This design was run with a modified .lib file in place of the original IHP SG13G2 PDK's. Gate delays, capacitances and power were changed (see the excerpt below), so these are not the results of the original IHP SG13G2. The PDK's .lef, .gds and wire RC files are unchanged.

File: config.mk
export PLATFORM = ihp-sg13g2
export DESIGN_NAME = arb_mux_nx1
export DESIGN_NICKNAME = d
export VERILOG_FILES = /design/src/rtl/arb_mux_pkg.sv /design/src/rtl/rr_arbiter.sv /design/src/rtl/arb_mux_nx1.sv
export SDC_FILE = /design/constraint.sdc
export NUM_CORES = 1
export LEC_CHECK = 0
export BUFFER_PORTS_ARGS = -buffer_cell sg13g2_buf_4
export CORE_MARGIN = 25
export CORE_UTILIZATION = 35
export DETAILED_ROUTE_END_ITERATION = 10
export LIB_FILES = /design/modified/sg13g2_stdcell_typ_1p20V_25C.lib
export PLACE_DENSITY = 0.64
export SYNTH_ARGS = -nofsm -noshare
export SYNTH_HDL_FRONTEND = slang
export SYNTH_HIERARCHICAL = 1
export SYNTH_SLANG_ARGS = --single-unit
File: constraint.sdc
create_clock -name clk -period 3.9 [get_ports clk]
set_input_delay 0 -clock clk [delete_from_list [all_inputs] [get_ports clk]]
set_output_delay 0 -clock clk [all_outputs]
set_load 0.02 [all_outputs]
File: src/rtl/arb_mux_pkg.sv
// Shared constants for the N:1 arbitrating multiplexer.
package arb_mux_pkg;

  localparam logic        MODE_RR    = 1'b0;
  localparam logic        MODE_FIXED = 1'b1;
  localparam int unsigned DEF_WIDTH  = 16;
  localparam int unsigned DEF_N      = 4;

endpackage

File: src/rtl/rr_arbiter.sv
// Combinational arbiter: round-robin after a pointer, or fixed lowest-index priority.
module rr_arbiter
  import arb_mux_pkg::*;
#(
  parameter  int unsigned N    = DEF_N,
  localparam int unsigned SELW = $clog2(N)
) (
  input  logic [N-1:0]    i_req,
  input  logic [SELW-1:0] i_ptr,
  input  logic            i_mode,
  output logic [N-1:0]    o_grant,
  output logic [SELW-1:0] o_idx,
  output logic            o_any
);

  logic [SELW-1:0] w_cand;

  always_comb begin
    o_grant = '0;
    o_idx   = '0;
    w_cand  = '0;
    o_any   = |i_req;
    // Scan from the lowest-preference candidate up so the preferred one is assigned last.
    if (i_mode == MODE_FIXED) begin
      for (int unsigned i = N; i >= 1; i--) begin
        w_cand = SELW'(i - 1);
        if (i_req[w_cand]) o_idx = w_cand;
      end
    end else begin
      for (int unsigned k = N; k >= 1; k--) begin
        w_cand = SELW'((32'(i_ptr) + k) % N);
        if (i_req[w_cand]) o_idx = w_cand;
      end
    end
    if (o_any) o_grant[o_idx] = 1'b1;
  end

endmodule

File: src/rtl/arb_mux_nx1.sv
// N-input arbitrating multiplexer with valid/ready handshakes and a registered output word.
module arb_mux_nx1
  import arb_mux_pkg::*;
#(
  parameter  int unsigned WIDTH = DEF_WIDTH,
  parameter  int unsigned N     = DEF_N,
  localparam int unsigned SELW  = $clog2(N)
) (
  input  logic               clk,
  input  logic               rst,
  input  logic               mode,
  input  logic [N-1:0]       in_valid,
  input  logic [N*WIDTH-1:0] in_data,
  output logic [N-1:0]       in_ready,
  output logic               out_valid,
  output logic [WIDTH-1:0]   out_data,
  output logic [SELW-1:0]    out_sel,
  input  logic               out_ready
);

  logic             r_out_valid;
  logic [WIDTH-1:0] r_out_data;
  logic [SELW-1:0]  r_out_sel;
  logic [SELW-1:0]  r_ptr;

  logic             w_load;
  logic [N-1:0]     w_grant;
  logic [SELW-1:0]  w_idx;
  logic             w_any;

  rr_arbiter #(
    .N (N)
  ) u_arb (
    .i_req   (in_valid),
    .i_ptr   (r_ptr),
    .i_mode  (mode),
    .o_grant (w_grant),
    .o_idx   (w_idx),
    .o_any   (w_any)
  );

  assign w_load = !r_out_valid || out_ready;
  // The register is already cleared while rst is high, so gate explicitly to keep grants off.
  assign in_ready = w_grant & {N{w_load && !rst}};

  always_ff @(posedge clk or posedge rst) begin
    if (rst) begin
      r_out_valid <= 1'b0;
      r_out_data  <= '0;
      r_out_sel   <= '0;
      r_ptr       <= SELW'(N - 1);
    end else if (w_load) begin
      if (w_any) begin
        r_out_valid <= 1'b1;
        r_out_data  <= in_data[w_idx*WIDTH +: WIDTH];
        r_out_sel   <= w_idx;
        r_ptr       <= w_idx;
      end else begin
        r_out_valid <= 1'b0;
      end
    end
  end

  assign out_valid = r_out_valid;
  assign out_data  = r_out_data;
  assign out_sel   = r_out_sel;

endmodule

File: ihp-sg13g2_excerpts/config.mk
# Some lines of ihp-sg13g2/config.mk
# The design's config.mk overrides what is set with ?=.
export DONT_USE_CELLS += \
sg13g2_lgcp_1 \
sg13g2_sighold \
sg13g2_slgcp_1 \
sg13g2_dfrbp_2
export IO_PLACER_V ?= Metal2
export IO_PLACER_H ?= Metal3
export MIN_ROUTING_LAYER    ?= Metal2
export MAX_ROUTING_LAYER    ?= Metal5
File: ihp-sg13g2_excerpts/tech.lef
# Some lines of ihp-sg13g2/lef/sg13g2_tech.lef
LAYER Metal1
  TYPE ROUTING ;
  DIRECTION HORIZONTAL ;
  PITCH 0.42 ;
  WIDTH 0.16 ;
END Metal1
LAYER Metal2
  TYPE ROUTING ;
  DIRECTION VERTICAL ;
  PITCH 0.48 ;
  WIDTH 0.20 ;
END Metal2
LAYER Metal3
  TYPE ROUTING ;
  DIRECTION HORIZONTAL ;
  PITCH 0.42 ;
  WIDTH 0.20 ;
END Metal3
LAYER Metal4
  TYPE ROUTING ;
  DIRECTION VERTICAL ;
  PITCH 0.48 ;
  WIDTH 0.20 ;
END Metal4
LAYER Metal5
  TYPE ROUTING ;
  DIRECTION HORIZONTAL ;
  PITCH 0.42 ;
  WIDTH 0.20 ;
END Metal5
# Some lines of ihp-sg13g2/lef/sg13g2_stdcell.lef
SITE CoreSite
  CLASS CORE ;
  SIZE 0.48 BY 3.78 ;
END CoreSite
File: ihp-sg13g2_excerpts/setRC.tcl
# Some lines of ihp-sg13g2/setRC.tcl
# kohm/um and pF/um, for estimates until the routed wires are extracted.
set_layer_rc -layer Metal2 -resistance 2.53519E-03 -capacitance 1.69121E-04
set_layer_rc -layer Metal3 -resistance 1.54329E-03 -capacitance 1.82832E-04
set_layer_rc -layer Metal4 -resistance 6.31424E-04 -capacitance 1.66454E-04
set_layer_rc -layer Metal5 -resistance 6.84051E-04 -capacitance 8.57431E-05
set_wire_rc -signal -resistance 2.07259E-03 -capacitance 1.73072E-04
set_wire_rc -clock -resistance 2.48603E-03 -capacitance 1.44812E-04
File: ihp-sg13g2_excerpts/modified/cells.lib
/* modified .lib (not the original values) */
/* An excerpt, not the whole library; the values are the modified ones that the flow read. Cells:
   for some kinds of gate, the type with the most total area after synthesis (run 1). It also covers
   part of the worst setup path after synthesis (run 1). Delay tables are given for some arcs of
   that path, cut to the rows and columns near its slews and loads. Where several tables fit an
   arc's edges, the slowest sets its delay; tables that set no delay on this path are left out.
   Further tables are examples, with their first few index points only. Other cells, attributes and
   tables are omitted. */
/* /design/modified/sg13g2_stdcell_typ_1p20V_25C.lib (modified) */
library (sg13g2_stdcell_typ_1p20V_25C) {
  delay_model : table_lookup;
  capacitive_load_unit (1,pf);
  leakage_power_unit : "1pW";
  time_unit : "1ns";
  voltage_unit : "1V";
  input_threshold_pct_fall : 50;
  input_threshold_pct_rise : 50;
  nom_voltage : 1.2;
  output_threshold_pct_fall : 50;
  output_threshold_pct_rise : 50;
  slew_lower_threshold_pct_fall : 20;
  slew_lower_threshold_pct_rise : 20;
  slew_upper_threshold_pct_fall : 80;
  slew_upper_threshold_pct_rise : 80;
  power_lut_template (POWER_7x7ds1) {
    variable_1 : input_transition_time;
    variable_2 : total_output_net_capacitance;
  }
  lu_table_template (TIMING_DELAY_7x7ds1) {
    variable_1 : input_net_transition;
    variable_2 : total_output_net_capacitance;
  }
  power_lut_template (passive_POWER_7x1ds1) {
    variable_1 : input_transition_time;
  }
  cell (sg13g2_a221oi_1) {
    area : 14.5152;
    cell_leakage_power : 168.906;
    pin (Y) {
      direction : "output";
      function : "!((A1*A2)+(B1*B2)+C1)";
      timing () {
        related_pin : "A2";
        timing_sense : negative_unate;
        timing_type : combinational;
        when : "(A1 * B1 * !B2 * !C1)";
        cell_rise (TIMING_DELAY_7x7ds1) {
          index_1 ("0.0186, 0.0966");
          index_2 ("0.001, 0.0234");
          values ( \
            "0.150649, 0.404214", \
            "0.189088, 0.44425" \
          );
        }
      }
    }
    pin (A1) {
      direction : "input";
      capacitance : 0.00427183;
    }
    pin (A2) {
      direction : "input";
      capacitance : 0.00432356;
    }
    pin (B1) {
      direction : "input";
      capacitance : 0.00421132;
    }
    pin (B2) {
      direction : "input";
      capacitance : 0.00434965;
    }
    pin (C1) {
      direction : "input";
      capacitance : 0.0041125;
    }
  }
  cell (sg13g2_and2_1) {
    area : 9.072;
    cell_leakage_power : 108.712;
    pin (X) {
      direction : "output";
      function : "(A*B)";
      timing () {
        related_pin : "A";
        timing_sense : positive_unate;
        timing_type : combinational;
        cell_rise (TIMING_DELAY_7x7ds1) {
          index_1 ("0.0186, 0.0966");
          index_2 ("0.001, 0.0234");
          values ( \
            "0.0583418, 0.118872", \
            "0.0866687, 0.148056" \
          );
        }
      }
    }
    pin (A) {
      direction : "input";
      capacitance : 0.00305107;
    }
    pin (B) {
      direction : "input";
      capacitance : 0.00304334;
    }
  }
  cell (sg13g2_buf_16) {
    area : 45.36;
    cell_leakage_power : 720.403;
    pin (X) {
      direction : "output";
      function : "A";
      internal_power () {
        related_pin : "A";
        rise_power (POWER_7x7ds1) {
          index_1 ("0.0186, 0.0966");
          index_2 ("0.001, 0.3744, 0.624");
          values ( \
            "0.0659228, 0.0733611, 0.0738569", \
            "0.0648861, 0.070049, 0.0717624" \
          );
        }
      }
    }
    pin (A) {
      direction : "input";
      capacitance : 0.0201189;
    }
  }
  cell (sg13g2_buf_8) {
    area : 23.5872;
    pin (X) {
      direction : "output";
      function : "A";
      timing () {
        related_pin : "A";
        timing_sense : positive_unate;
        timing_type : combinational;
        cell_rise (TIMING_DELAY_7x7ds1) {
          index_1 ("0.3294, 0.6408");
          index_2 ("0.001, 0.1872, 0.312");
          values ( \
            "0.212305, 0.323316, 0.38303", \
            "0.27998, 0.404179, 0.462922" \
          );
        }
      }
    }
    pin (A) {
      direction : "input";
      capacitance : 0.0101076;
    }
  }
  cell (sg13g2_dfrbpq_1) {
    area : 48.9888;
    cell_leakage_power : 576.883;
    pin (Q) {
      direction : "output";
      function : "IQ";
      timing () {
        related_pin : "CLK";
        timing_sense : non_unate;
        timing_type : rising_edge;
        cell_rise (TIMING_DELAY_7x7ds1) {
          index_1 ("0.0186, 0.0966");
          index_2 ("0.001, 0.0234, 0.039");
          values ( \
            "0.176633, 0.250358, 0.299305", \
            "0.219088, 0.293463, 0.342541" \
          );
        }
      }
    }
    pin (CLK) {
      direction : "input";
      capacitance : 0.00393295;
      internal_power () {
        rise_power (passive_POWER_7x1ds1) {
          index_1 ("0.0186, 0.0966");
          values ( \
            "0.00629668, 0.00607648" \
          );
        }
      }
    }
    pin (D) {
      direction : "input";
      capacitance : 0.00201586;
    }
    pin (RESET_B) {
      direction : "input";
      capacitance : 0.00722306;
    }
    ff (IQ,IQN) {
      clear : "RESET_B'";
      clocked_on : "CLK";
      next_state : "D";
    }
  }
  cell (sg13g2_inv_1) {
    area : 5.4432;
    cell_leakage_power : 44.1022;
    pin (Y) {
      direction : "output";
      function : "!(A)";
      timing () {
        related_pin : "A";
        timing_sense : negative_unate;
        timing_type : combinational;
        cell_fall (TIMING_DELAY_7x7ds1) {
          index_1 ("0.0186, 0.0966");
          index_2 ("0.001, 0.0234, 0.039");
          values ( \
            "0.0161059, 0.05844, 0.0863525", \
            "0.0321442, 0.0954585, 0.12594" \
          );
        }
      }
    }
    pin (A) {
      direction : "input";
      capacitance : 0.00289612;
    }
  }
  cell (sg13g2_mux4_1) {
    area : 38.1024;
    cell_leakage_power : 469.625;
    pin (X) {
      direction : "output";
      function : "(A0*(!S0*!S1))+(A1*(S0*!S1))+(A2*(!S0*S1))+(A3*(S0*S1))";
      timing () {
        related_pin : "S1";
        timing_sense : negative_unate;
        timing_type : combinational;
        when : "(A0 * !A2 * !S0)";
        cell_fall (TIMING_DELAY_7x7ds1) {
          index_1 ("0.0186, 0.0966, 0.174");
          index_2 ("0.001, 0.0234");
          values ( \
            "0.119403, 0.208375", \
            "0.157354, 0.24493", \
            "0.181456, 0.268516" \
          );
        }
      }
      internal_power () {
        related_pin : "S1";
        rise_power (POWER_7x7ds1) {
          index_1 ("0.0186, 0.0966, 0.174");
          index_2 ("0.001, 0.0234");
          values ( \
            "0.00438752, 0.00456405", \
            "0.00456062, 0.00477444", \
            "0.00472107, 0.00488279" \
          );
        }
      }
    }
    pin (A0) {
      direction : "input";
      capacitance : 0.00395101;
    }
    pin (A1) {
      direction : "input";
      capacitance : 0.00391883;
    }
    pin (A2) {
      direction : "input";
      capacitance : 0.00394909;
    }
    pin (A3) {
      direction : "input";
      capacitance : 0.00403679;
    }
    pin (S0) {
      direction : "input";
      capacitance : 0.0117133;
    }
    pin (S1) {
      direction : "input";
      capacitance : 0.00712563;
    }
  }
  cell (sg13g2_nand2b_1) {
    area : 9.072;
    cell_leakage_power : 83.6017;
    pin (Y) {
      direction : "output";
      function : "!(!A_N*B)";
      timing () {
        related_pin : "A_N";
        timing_sense : positive_unate;
        timing_type : combinational;
        cell_rise (TIMING_DELAY_7x7ds1) {
          index_1 ("0.0186, 0.0966, 0.174");
          index_2 ("0.001, 0.0234");
          values ( \
            "0.0453182, 0.10228", \
            "0.0743338, 0.131792", \
            "0.0926333, 0.150617" \
          );
        }
      }
    }
    pin (A_N) {
      direction : "input";
      capacitance : 0.0029821;
    }
    pin (B) {
      direction : "input";
      capacitance : 0.00402374;
    }
  }
  cell (sg13g2_nor2_1) {
    area : 7.2576;
    cell_leakage_power : 94.5328;
    pin (Y) {
      direction : "output";
      function : "!(A+B)";
      timing () {
        related_pin : "A";
        timing_sense : negative_unate;
        timing_type : combinational;
        cell_rise (TIMING_DELAY_7x7ds1) {
          index_1 ("0.0186, 0.0966, 0.174");
          index_2 ("0.001, 0.0234");
          values ( \
            "0.0465622, 0.191938", \
            "0.0728278, 0.226484", \
            "0.0870995, 0.256628" \
          );
        }
      }
    }
    pin (A) {
      direction : "input";
      capacitance : 0.00343597;
    }
    pin (B) {
      direction : "input";
      capacitance : 0.00329854;
    }
  }
  cell (sg13g2_or2_1) {
    area : 9.072;
    cell_leakage_power : 71.2349;
    pin (X) {
      direction : "output";
      function : "(A+B)";
      timing () {
        related_pin : "B";
        timing_sense : positive_unate;
        timing_type : combinational;
        cell_fall (TIMING_DELAY_7x7ds1) {
          index_1 ("0.0186, 0.0966, 0.174");
          index_2 ("0.001, 0.0234");
          values ( \
            "0.073974, 0.129684", \
            "0.10146, 0.157914", \
            "0.120955, 0.178711" \
          );
        }
      }
    }
    pin (A) {
      direction : "input";
      capacitance : 0.0033575;
    }
    pin (B) {
      direction : "input";
      capacitance : 0.00312408;
    }
  }
}
Results with the modified .lib:
The excerpt's cells in the synthesized netlist (run 1)

Cells by type:

| cell            | count | total area (sq um) |
|---|---|---|
| dfrbpq_1        | 21    | 1028.8 |
| mux4_1          | 16    | 609.6 |
| buf_16          | 2     | 90.7 |
| buf_8           | 3     | 70.8 |
| and2_1          | 6     | 54.4 |
| inv_1           | 8     | 43.5 |
| nand2b_1        | 4     | 36.3 |
| a221oi_1        | 2     | 29.0 |
| nor2_1          | 4     | 29.0 |
| or2_1           | 2     | 18.1 |
| other types (9) | 30    | 473.6 |
| total           | 98    | 2483.9 |

Slew, load and delay along the worst setup path after synthesis (run 1)

No wires, ideal clock.

Kind: register to register
Launch clock arrival: 0.0000 ns

Arc by arc:

| cell     | arc    | edge in and out | input slew (ns) | output load (pF) | cell delay (ns) |
|---|---|---|---|---|---|
| dfrbpq_1 | CLK->Q | rise->rise      | 0.0000          | 0.0071           | 0.1866 |
| inv_1    | A->Y   | rise->fall      | 0.0459          | 0.0089           | 0.0393 |
| or2_1    | B->X   | fall->fall      | 0.0311          | 0.0080           | 0.0959 |
| a21o_1   | A2->X  | fall->fall      | 0.0366          | 0.0042           | 0.1488 |
| a221oi_1 | A2->Y  | fall->rise      | 0.0397          | 0.0233           | 0.4137 |
| buf_8    | A->X   | rise->rise      | 0.4504          | 0.0622           | 0.2768 |
| buf_4    | A->X   | rise->rise      | 0.0827          | 0.0646           | 0.2177 |
| mux4_1   | S1->X  | rise->fall      | 0.1113          | 0.0039           | 0.1732 |
| mux2_1   | A0->X  | fall->fall      | 0.0458          | 0.0020           | 0.1239 |

Data arrival time: 1.6758 ns
Required time: 3.7597 ns
Slack: 2.0839 ns

Results with the modified .lib:
==> results.py, run 1 <==
metrics = {
    "pwr": {
        "p_clk_share_pct": 20.6,
        "ir_worst_vdd_mv": 2.43,
        "total_power_mw": 0.617,
        "p_switching_mw": 0.206,
        "swShare_pct": 33.3,
        "p_per_area_nw_per_um2": 160,
        "combPwrFrac_pct": 42.4,
        "p_int_mw": 0.412,
        "p_leak_nw": 178,
        "p_seq_share_pct": 37.0,
    },
    "clock_tree": {
        "cts_resized": 0,
        "postCtsSetupBuffers": 0,
        "cts.clk_slew.worst_paths_ns": 0.07,
        "cts_buffers": 5,
        "cts_root_buf": "buf_4",
        "htree_num_levels": 2,
        "clk_latency_ns": 0.29,
        "cts_tree": "done",
        "cts_num_sinks": 21,
        "cts_buffer_depth": 2,
    },
    "floorplan": {
        "die_x_um": 134,
        "start_util_pct": 37.5,
        "die_h_um": 134,
        "rows": 21,
        "coreArea_sq_um": 6630,
        "tap_cells": 0,
        "io_pins": 95,
        "dieArea_sq_um": 18000,
    },
    "grt": {
        "grt_max_degree": 9,
        "grt_pass1_wl_um": 10100,
        "track_usage_pct": 5.39,
        "grt_overflow_total": 0,
        "antenna_found_initial": 0,
        "grt_pass1_vias": 1303,
    },
    "setup_path": {
        "worstPathArrival_ns": 2.37,
        "crit_start": "r_ptr[0]",
        "cp-end-kind": "output pin",
        "start_kind": "flop",
        "critPathKind": "flop to output pin",
        "cp_cell_sequence": "inv_1, nand2b_1, a21o_1, a221oi_1, buf_1, and2_1, and2_1, buf_4",
        "required_ns": 3.90,
        "reg2reg_from": "r_ptr[0]",
        "max_stage_delay_ns": 0.64,
        "critPathMostFrequentCell": "and2_1",
        "cp_max_fo": 8,
        "crit_slowest_cell": "a221oi_1",
    },
    "timing": {
        "drv_slew": 0,
        "period_share_pct": 60.8,
        "tns_ns": 0,
        "drv_fanout": 0,
        "slew_headroom_pct": 69.5,
        "tightestPinTransition_ns": 0.764,
        "max_clock_freq_mhz": 422,
        "grt_setup_unrepaired": "no",
        "finClkSkew_ns": 0.00618,
        "fin_crit_ns": 2.37,
        "finalSetupViolCount": 0,
        "finalHoldViolations": 0,
    },
    "layout": {
        "area_growth_pct": 55.5,
        "drive_above_1_share_pct": 50.7,
        "layout.cells.non_filler": 203,
        "design_area_sq_um": 3860,
        "utilization_pct": 58.3,
        "fin_nets": 274,
        "antenna_cells": 0,
    },
    "detailed_routing": {
        "routedWlPerCell_um": 34.1,
        "wl_um": 6930,
        "drt_first_pass_iters": 4,
        "via_count": 1095,
        "ant_nets": 0,
        "avgViaCountPerCell": 5.39,
        "drc": 0,
        "dr.first_iter.drc_count": 33,
    },
    "logic_synthesis": {
        "avgSynthCellArea_sq_um": 25.3,
        "synth-seq-area-share_pct": 41.4,
        "synth.distinct_cells": 19,
        "ys_warn_count": 4,
        "syn_inst": 98,
        "synth_nets": 170,
        "ys_ff_latch": 21,
        "synth.cell_area_sq_um": 2480,
    },
    "placement": {
        "gp_congestion": 0.563,
        "placed_cells": 194,
        "numPortBuffers": 94,
        "detailed_place_hpwl_um": 6280,
        "dpl_cell_area_sq_um": 3730,
    },
    "worst_hold_path": {
        "hold_class": "input port to flop",
        "hp-start": "in_valid[0]",
    },
    "job": {
        "drv_cap": 0,
    },
    "run_status": {
        "status": "finished, final reports clean",
    },
}
kinds of logic (layout without fill, tap and decap cells):
group / after synthesis / in the layout / share of synthesized area [%]
AND/OR/NAND/NOR: 20 / 20 / 7.23
multiplexers: 36 / 36 / 39.2
buffers and inverters: 14 / 119 / 8.84
flip-flops: 21 / 21 / 41.4
AO/OA/AOI/OAI: 7 / 7 / 3.29
cells in the final DEF (no fill, tap or decap):
master and instances:
dfrbpq_1 21, buf_4 102, nor2b_1 1, buf_1 8, inv_1 8, mux2_2 1
nand3b_1 1, dlygate4sd3_1 1, nor4_1 1, a221oi_1 2, mux4_1 16, nor3_1 1
mux2_1 19, nand2b_1 4, and2_1 6, or2_1 2, nor2_1 4, a21oi_1 3
a21o_1 2
power by group through the flow:
stage / logic (mW) / clock network, mW / registers [mW]
after floorplan: 0.133 / 0 / 0.255
after global placement: 0.263 / 0 / 0.233
after detailed placement: 0.267 / 0 / 0.234
after CTS: 0.268 / 0.130 / 0.231
after global routing: 0.283 / 0.140 / 0.235
final: 0.262 / 0.127 / 0.229
synthesized netlist by cell type, drive strengths merged:
cell type	number	area, sq um
inv	8	43.5
buf	6	176
nand3b	1	12.7
mux2	20	365
a21o	2	25.4
nor2b	1	9.07
dfrbpq	21	1030
mux4	16	610
or2	2	18.1
nand2b	4	36.3
nor2	4	29.0
and2	6	54.4
a21oi	3	27.2
a221oi	2	29.0
nor3	1	9.07
nor4	1	10.9
through the flow:
step                hold slack (ns)  worst slack [ns]
global placement              0.276              1.71
CTS                          0.0289              1.48
floorplan                     0.155              2.08
finish                       0.0387              1.53
detailed placement            0.285              1.63
global route                 0.0303              1.29
registers in the layout, indices dropped and copies added (netlist names):
register	count
out_sel	2
out_valid	1
r_ptr	2
out_data	16
final cells by class:
cell class	count	area [sq um]
Clock buffer	8	116
Fill cell	351	2770
Inverter	8	43.5
Timing Repair Buffer	103	1440
Multi-Input combinational cell	63	1240
Sequential cell	21	1030
critical path: cells and delay by family (launching register included):
family | cells | cell delay (ns)
compound gates | 2 | 0.81
buf+inv | 3 | 0.71
simple gates | 3 | 0.33
flops | 1 | 0.23
layer usage:
| metal | vias up | global-route usage (%) | wire, um |
|---|---|---|---|
| Metal4 | 0 | 0 | 85 |
| Metal3 | 17 | 7.27 | 2570 |
| Metal1 | 613 | - | - |
| Metal2 | 465 | 15.3 | 4270 |
| Metal5 | - | 0 | 0 |
worst paths after layout:
kind                                    end  slack [ns]  cells past startpoint
min in group asynchronous       out_data[5]        0.09                      2
worst max register to register  out_data[3]        1.66                      7
worst min register to register     r_ptr[0]        0.38                      1
worst max-delay path            in_ready[2]        1.53                      8
max in group asynchronous        out_sel[1]        3.28                      3
worst min-delay path              out_valid        0.04                      4
timing repair:
item / in CTS / in global routing
hold buffers: 1 / 0
endpoints found under the setup margin: 0 / 0
hold endpoints to repair: 1 / 0
Note: power is estimated with default switching activity, not from simulation.
==> run 2: changes to the inputs <==
--- a/config.mk
+++ b/config.mk
@@ -5,12 +5,13 @@
 export SDC_FILE = /design/constraint.sdc
 export NUM_CORES = 1
 export LEC_CHECK = 0
+export ABC_AREA = 1
 export BUFFER_PORTS_ARGS = -buffer_cell sg13g2_buf_4
 export CORE_MARGIN = 25
 export CORE_UTILIZATION = 35
 export DETAILED_ROUTE_END_ITERATION = 10
 export LIB_FILES = /design/modified/sg13g2_stdcell_typ_1p20V_25C.lib
-export PLACE_DENSITY = 0.64
+export PLACE_DENSITY = 0.62
 export SYNTH_ARGS = -nofsm -noshare
 export SYNTH_HDL_FRONTEND = slang
 export SYNTH_HIERARCHICAL = 1
==> constraint.sdc (replaced) <==
create_clock -name clk -period 2.13 [get_ports clk]
set_input_delay 0 -clock clk [delete_from_list [all_inputs] [get_ports clk]]
set_output_delay 0 -clock clk [all_outputs]
set_load 0.02 [all_outputs]
Results with the modified .lib:
==> run 2 against run 1 <==
Area after synthesis is 28% higher. Sequential share of layout area is 4.3 points lower. Register-to-register slack worse by 1.2 ns. Setup slack worse by 1.1 ns. Worst hold slack worse by 0.0028 ns. Global-route usage is 0.15 points higher. Largest power group unchanged. Highest routed layer unchanged.
==> results.py, run 2 <==
metrics = {
    "logic_synthesis": {
        "synth-seq-area-share_pct": 32.4,
        "yosys.area.top_type_share_pct": 49.4,
        "yosysMostFrequentCell": "nand2_1",
        "synth.distinct_cells": 17,
        "synth.cell_area_sq_um": 3180,
        "ys_ff_latch": 21,
        "synth_nets": 362,
        "yosys-top-cells-area": "nand2_1 49%, dfrbpq_1 32%, buf_8 6.7%, inv_1 2.7%, buf_4 1.4%",
        "yosysTopAreaCell": "nand2_1",
        "avgSynthCellArea_sq_um": 10.9,
        "syn_inst": 290,
        "synthFlopType": "dfrbpq_1",
        "ys_warn_count": 4,
        "synth_common_cells": "216 x nand2_1, 21 x dfrbpq_1, 16 x inv_1, 9 x buf_8",
    },
    "floorplan": {
        "dieArea_sq_um": 21100,
        "io_pins": 95,
        "tap_cells": 0,
        "coreArea_sq_um": 8580,
        "die_x_um": 145,
        "rows": 24,
        "start_util_pct": 37.0,
        "die_h_um": 145,
    },
    "grt": {
        "grt_pass1_vias": 2117,
        "grt_overflow_total": 0,
        "grt_max_degree": 9,
        "track_usage_pct": 5.54,
        "grt_pass1_wl_um": 13200,
        "antenna_found_initial": 0,
    },
    "pwr": {
        "p_per_area_nw_per_um2": 258,
        "total_power_mw": 1.19,
        "p_leak_nw": 230,
        "ir_worst_vdd_mv": 6.50,
    },
    "detailed_routing": {
        "routedWlPerCell_um": 21.1,
        "via_count": 1939,
        "drt_first_pass_iters": 4,
        "dr.first_iter.drc_count": 69,
        "metal3_length_um": 3900,
        "drt-metal2-wl_um": 4670,
        "wl_um": 8600,
        "ant_nets": 0,
        "drc": 0,
        "dr_wl_metal4_um": 25,
        "avgViaCountPerCell": 4.76,
    },
    "layout": {
        "final_common_cell": "nand2_1",
        "largest_reg_flops": 16,
        "layout.cells.non_filler": 407,
        "drive_above_1_share_pct": 26.8,
        "mostFrequentLayoutCells": "216 x nand2_1, 102 x buf_4, 27 x buf_1, 21 x dfrbpq_1, 16 x inv_1",
        "antenna_cells": 0,
        "area_growth_pct": 45.0,
        "fin_nets": 478,
    },
    "clock_tree": {
        "cts_resized": 0,
        "cts_root_buf": "buf_4",
        "cts_buffer_depth": 2,
        "htree_num_levels": 2,
        "clk_latency_ns": 0.29,
        "postCtsSetupBuffers": 0,
        "cts_tree": "done",
        "cts_num_sinks": 21,
        "cts_buffers": 5,
        "cts.clk_slew.worst_paths_ns": 0.07,
    },
    "timing": {
        "tns_ns": 0,
        "tightestPinTransition_ns": 0.297,
        "grt_setup_unrepaired": "no",
        "finClkSkew_ns": 0.00509,
        "period_share_pct": 80.1,
        "finalSetupViolCount": 0,
        "max_clock_freq_mhz": 586,
        "drv_slew": 0,
        "finalHoldViolations": 0,
        "fin_crit_ns": 1.71,
        "drv_fanout": 0,
        "slew_headroom_pct": 88.1,
    },
    "placement": {
        "placed_cells": 398,
        "gp_congestion": 0.514,
        "numPortBuffers": 94,
        "detailed_place_hpwl_um": 7600,
    },
    "setup_path": {
        "required_ns": 2.29,
        "max_stage_delay_ns": 0.32,
        "cp_max_fo": 8,
        "start_kind": "flop",
        "cpLargestDelayFamily": "buffers and inverters",
        "critPathMostFrequentCell": "nand2_1",
        "worstPathArrival_ns": 1.87,
        "cp-end-kind": "flop",
        "critPathKind": "flop to flop",
        "cp_cell_sequence": "inv_1, nor2_1, nand2b_1, nand2_1, inv_1, nand2_1, buf_1, buf_1, nand2_1, nand2_1, nand2_1, nand2_1, nand2_1, nand2_1",
        "crit_slowest_cell": "buf_1",
        "worst-path-buf-inv": 4,
    },
    "job": {
        "drv_cap": 0,
    },
    "worst_hold_path": {
        "hold_class": "input port to flop",
    },
    "run_status": {
        "status": "finished, final reports clean",
    },
}
## run 2: metrics by stage
step / area [sq um] / util [%] / hold slack (ns) / setup WS (ns)
floorplan: 3180 / - / 0.155 / 0.926
global placement: 4470 / 52.1 / 0.269 / 0.443
detailed placement: 4470 / 52.1 / 0.275 / 0.429
CTS: 4600 / 53.7 / 0.0333 / 0.400
global route: 4600 / 53.7 / 0.0469 / 0.176
finish: 4600 / 53.7 / 0.0359 / 0.424
## run 2: layout make-up
type	instances	area [sq um]
clock buffer	8	116
timing repair buffer	122	1580
sequential	21	1030
inverter	20	131
multi-input combinational	236	1750
fill	549	3980
## run 2: tightest hold or removal path: cells and delay by family
| family | cells | cell delay, ns |
|---|---|---|
| buffers and inverters | 1 | 0.08 |
| and+or+nand+nor | 6 | 0.20 |
## run 2: path summary, 6_finish.rpt
| kind | depth (start not counted) | slack [ns] | startpoint | end |
|---|---|---|---|---|
| max reg2reg | 14 | 0.42 | r_ptr[1] | out_data[5] |
| min | 7 | 0.04 | in_data[12] | out_data[12] |
| max in group asynchronous | 3 | 1.62 | rst | out_data[7] |
| max | 14 | 0.42 | r_ptr[1] | out_data[5] |
| min in group asynchronous | 2 | 0.10 | rst | out_data[2] |
| min reg2reg | 2 | 0.34 | out_data[9] | out_data[9] |
## run 2: kinds of logic after synthesis
group / share of synthesized area [%]
AO/OA/AOI/OAI: 1.14
AND/OR/NAND/NOR: 54.0
flip-flops: 32.4
buffers and inverters: 12.5
## run 2: repair_timing
action,CTS,global route
setup endpoints to repair,0,0
hold buffers,1,0
endpoints found under the hold margin,1,0
## run 2: layer usage
layer | part of all wire [%] | global-route usage (%) | up-vias
Metal4 | 0.29 | 0 | 0
Metal5 | 0 | 0 | -
Metal2 | 54 | 13.4 | 826
Metal1 | - | - | 1107
Metal3 | 45 | 9.25 | 6
## run 2: power breakdown
| part | switching [mW] | internal, mW |
|---|---|---|
| Sequential | 0.0392 | 0.371 |
| Clock | 0.113 | 0.123 |
| Combinational | 0.322 | 0.219 |
==> run 3: changes to the inputs <==
--- a/config.mk
+++ b/config.mk
@@ -5,13 +5,13 @@
 export SDC_FILE = /design/constraint.sdc
 export NUM_CORES = 1
 export LEC_CHECK = 0
-export ABC_AREA = 1
+export ABC_AREA = 0
 export BUFFER_PORTS_ARGS = -buffer_cell sg13g2_buf_4
 export CORE_MARGIN = 25
 export CORE_UTILIZATION = 35
 export DETAILED_ROUTE_END_ITERATION = 10
 export LIB_FILES = /design/modified/sg13g2_stdcell_typ_1p20V_25C.lib
-export PLACE_DENSITY = 0.62
+export PLACE_DENSITY = 0.64
 export SYNTH_ARGS = -nofsm -noshare
 export SYNTH_HDL_FRONTEND = slang
 export SYNTH_HIERARCHICAL = 1
==> constraint.sdc (replaced) <==
create_clock -name clk -period 1.6 [get_ports clk]
set_input_delay 0 -clock clk [delete_from_list [all_inputs] [get_ports clk]]
set_output_delay 0 -clock clk [all_outputs]
set_load 0.02 [all_outputs]
Results with the modified .lib:
==> run 3 against run 2 <==
The run now ends with negative setup slack unresolved. Combinational power rose by 37%. Sequential share of layout area increased by 2.3 points. Register-to-register slack worse by 0.54 ns. Global-route usage is essentially flat. Setup slack lost 0.55 ns. Critical path type is now flop to output pin.
==> results.py, run 3 (synthesis results as in run 1) <==
metrics = {
    "run_status": {
        "status": "finished with violations",
        "violations": "negative setup slack",
    },
    "pwr": {
        "p_per_area_nw_per_um2": 387,
        "p_leak_nw": 167,
        "total_power_mw": 1.62,
        "ir_worst_vdd_mv": 4.17,
    },
    "timing": {
        "finalHoldViolations": 0,
        "fin_crit_ns": 1.73,
        "tns_ns": -1.35,
        "drv_slew": 0,
        "period_share_pct": 108,
        "tightestPinTransition_ns": 0.337,
        "finalSetupViolCount": 19,
        "slew_headroom_pct": 86.5,
        "fin_ws_ns": -0.126,
        "finClkSkew_ns": 0.00768,
        "drv_fanout": 0,
        "max_clock_freq_mhz": 579,
        "grt_setup_unrepaired": "yes",
    },
    "clock_tree": {
        "clk_latency_ns": 0.29,
        "cts_buffers": 5,
        "cts_tree": "done",
        "htree_num_levels": 2,
        "cts_num_sinks": 21,
        "cts_buffer_depth": 2,
        "cts_root_buf": "buf_4",
        "cts.clk_slew.worst_paths_ns": 0.07,
    },
    "placement": {
        "detailed_place_hpwl_um": 6460,
        "preCtsSetupSlack_ns": -0.0576,
        "numPortBuffers": 94,
        "dpl_cell_area_sq_um": 3880,
        "gp_congestion": 0.573,
    },
    "detailed_routing": {
        "via_count": 1159,
        "drc": 0,
        "wl_um": 7390,
        "ant_nets": 0,
        "drt_first_pass_iters": 5,
        "dr.first_iter.drc_count": 74,
        "routedWlPerCell_um": 34.7,
        "avgViaCountPerCell": 5.44,
    },
    "setup_path": {
        "cp_max_fo": 4,
        "crit_start": "r_ptr[0]",
        "cp_cell_sequence": "inv_4, nand2b_1, a21o_1, a221oi_1, buf_4, buf_8, and2_1, and2_2, buf_8",
        "start_kind": "flop",
        "cpLargestDelayFamily": "buffers and inverters",
        "worst-path-buf-inv": 4,
        "worstPathArrival_ns": 1.73,
        "cp-end-kind": "output pin",
        "required_ns": 1.60,
        "reg2reg_from": "r_ptr[0]",
        "crit_slowest_cell": "a221oi_1",
        "critPathKind": "flop to output pin",
        "max_stage_delay_ns": 0.25,
        "critPathMostFrequentCell": "buf_8",
    },
    "layout": {
        "utilization_pct": 63.1,
        "drive_above_1_share_pct": 55.9,
        "fin_nets": 284,
        "fillCellCount": 322,
        "design_area_sq_um": 4180,
        "antenna_cells": 0,
        "largest_reg_flops": 16,
        "mostFrequentLayoutCells": "100 x buf_4, 20 x dfrbpq_1, 19 x mux2_1, 16 x mux4_1, 10 x buf_8",
        "final_common_cell": "buf_4",
        "area_growth_pct": 68.3,
    },
    "worst_hold_path": {
        "hold_class": "input port to flop",
        "hp-start": "in_valid[0]",
    },
    "floorplan": {
        "tap_cells": 0,
        "start_util_pct": 37.5,
        "rows": 21,
        "dieArea_sq_um": 18000,
        "coreArea_sq_um": 6630,
        "io_pins": 95,
        "die_h_um": 134,
        "die_x_um": 134,
    },
    "grt": {
        "antenna_found_initial": 0,
        "track_usage_pct": 5.56,
        "grt_pass1_wl_um": 10500,
        "grt_pass1_vias": 1308,
        "grt_max_degree": 9,
        "grt_overflow_total": 0,
    },
    "job": {
        "drv_cap": 0,
    },
}
-- run 3: changes by cell type in the layout (fill, tap and decap cells not counted), moves of 10 or more --
cell | before | now
buf_1 | 27 | 7
buf_8 | 0 | 10
inv_1 | 16 | 6
mux2_1 | 0 | 19
mux4_1 | 0 | 16
nand2_1 | 216 | 0
-- run 3: path summary, 6_finish.rpt --
kind / endpoint / slack (ns) / cells after the start
max: in_ready[2] / -0.13 / 9
min: out_valid / 0.05 / 4
max reg2reg: out_data[9] / -0.12 / 9
min reg2reg: r_ptr[1] / 0.38 / 1
max in group asynchronous: out_data[6] / 1.02 / 3
min in group asynchronous: out_valid / 0.12 / 2
-- run 3: metrics by stage --
step	hold WS [ns]	instances
after detailed placement	0.287	198
after floorplan	0.155	98
after global routing	0.0583	213
final	0.0525	213
after global placement	0.278	198
after CTS	0.0329	211
-- run 3: worst reg2reg max path: stages (launching register included) --
cell and delay (ns):
dfrbpq_2 0.24, inv_4 0.03, nand2b_1 0.09, a21o_1 0.16
a221oi_1 0.25, buf_4 0.25, buf_1 0.14, buf_8 0.13
mux4_1 0.16, mux2_1 0.14
-- run 3: layout make-up --
type | instances | area (sq um) | share of cell area, %
multi-input cells | 63 | 1240 | 29.8
repair buffers | 113 | 1740 | 41.6
flip-flops and latches | 21 | 1030 | 24.7
inverters | 8 | 50.8 | 1.22
clock buffers | 8 | 116 | 2.78
-- run 3: what timing repair did --
action | CTS | global route
endpoints found under the hold margin | 1 | 0
endpoints found under the setup margin | 12 | 20
pin swaps | 3 | 2
setup buffers | 5 | 2
hold buffers | 1 | 0
gates resized for setup | 9 | 8
-- run 3: metal layers --
layer	wire length, um	vias up	track usage (%)
Metal2	4570	506	15.8
Metal5	0	-	0
Metal1	-	630	-
Metal3	2730	23	7.45
Metal4	95	0	0
-- run 3: where the power goes --
part           switching [mW]  total [mW]  internal (mW)
logic                   0.326       0.742          0.416
registers              0.0605       0.561          0.500
clock network           0.150       0.314          0.164
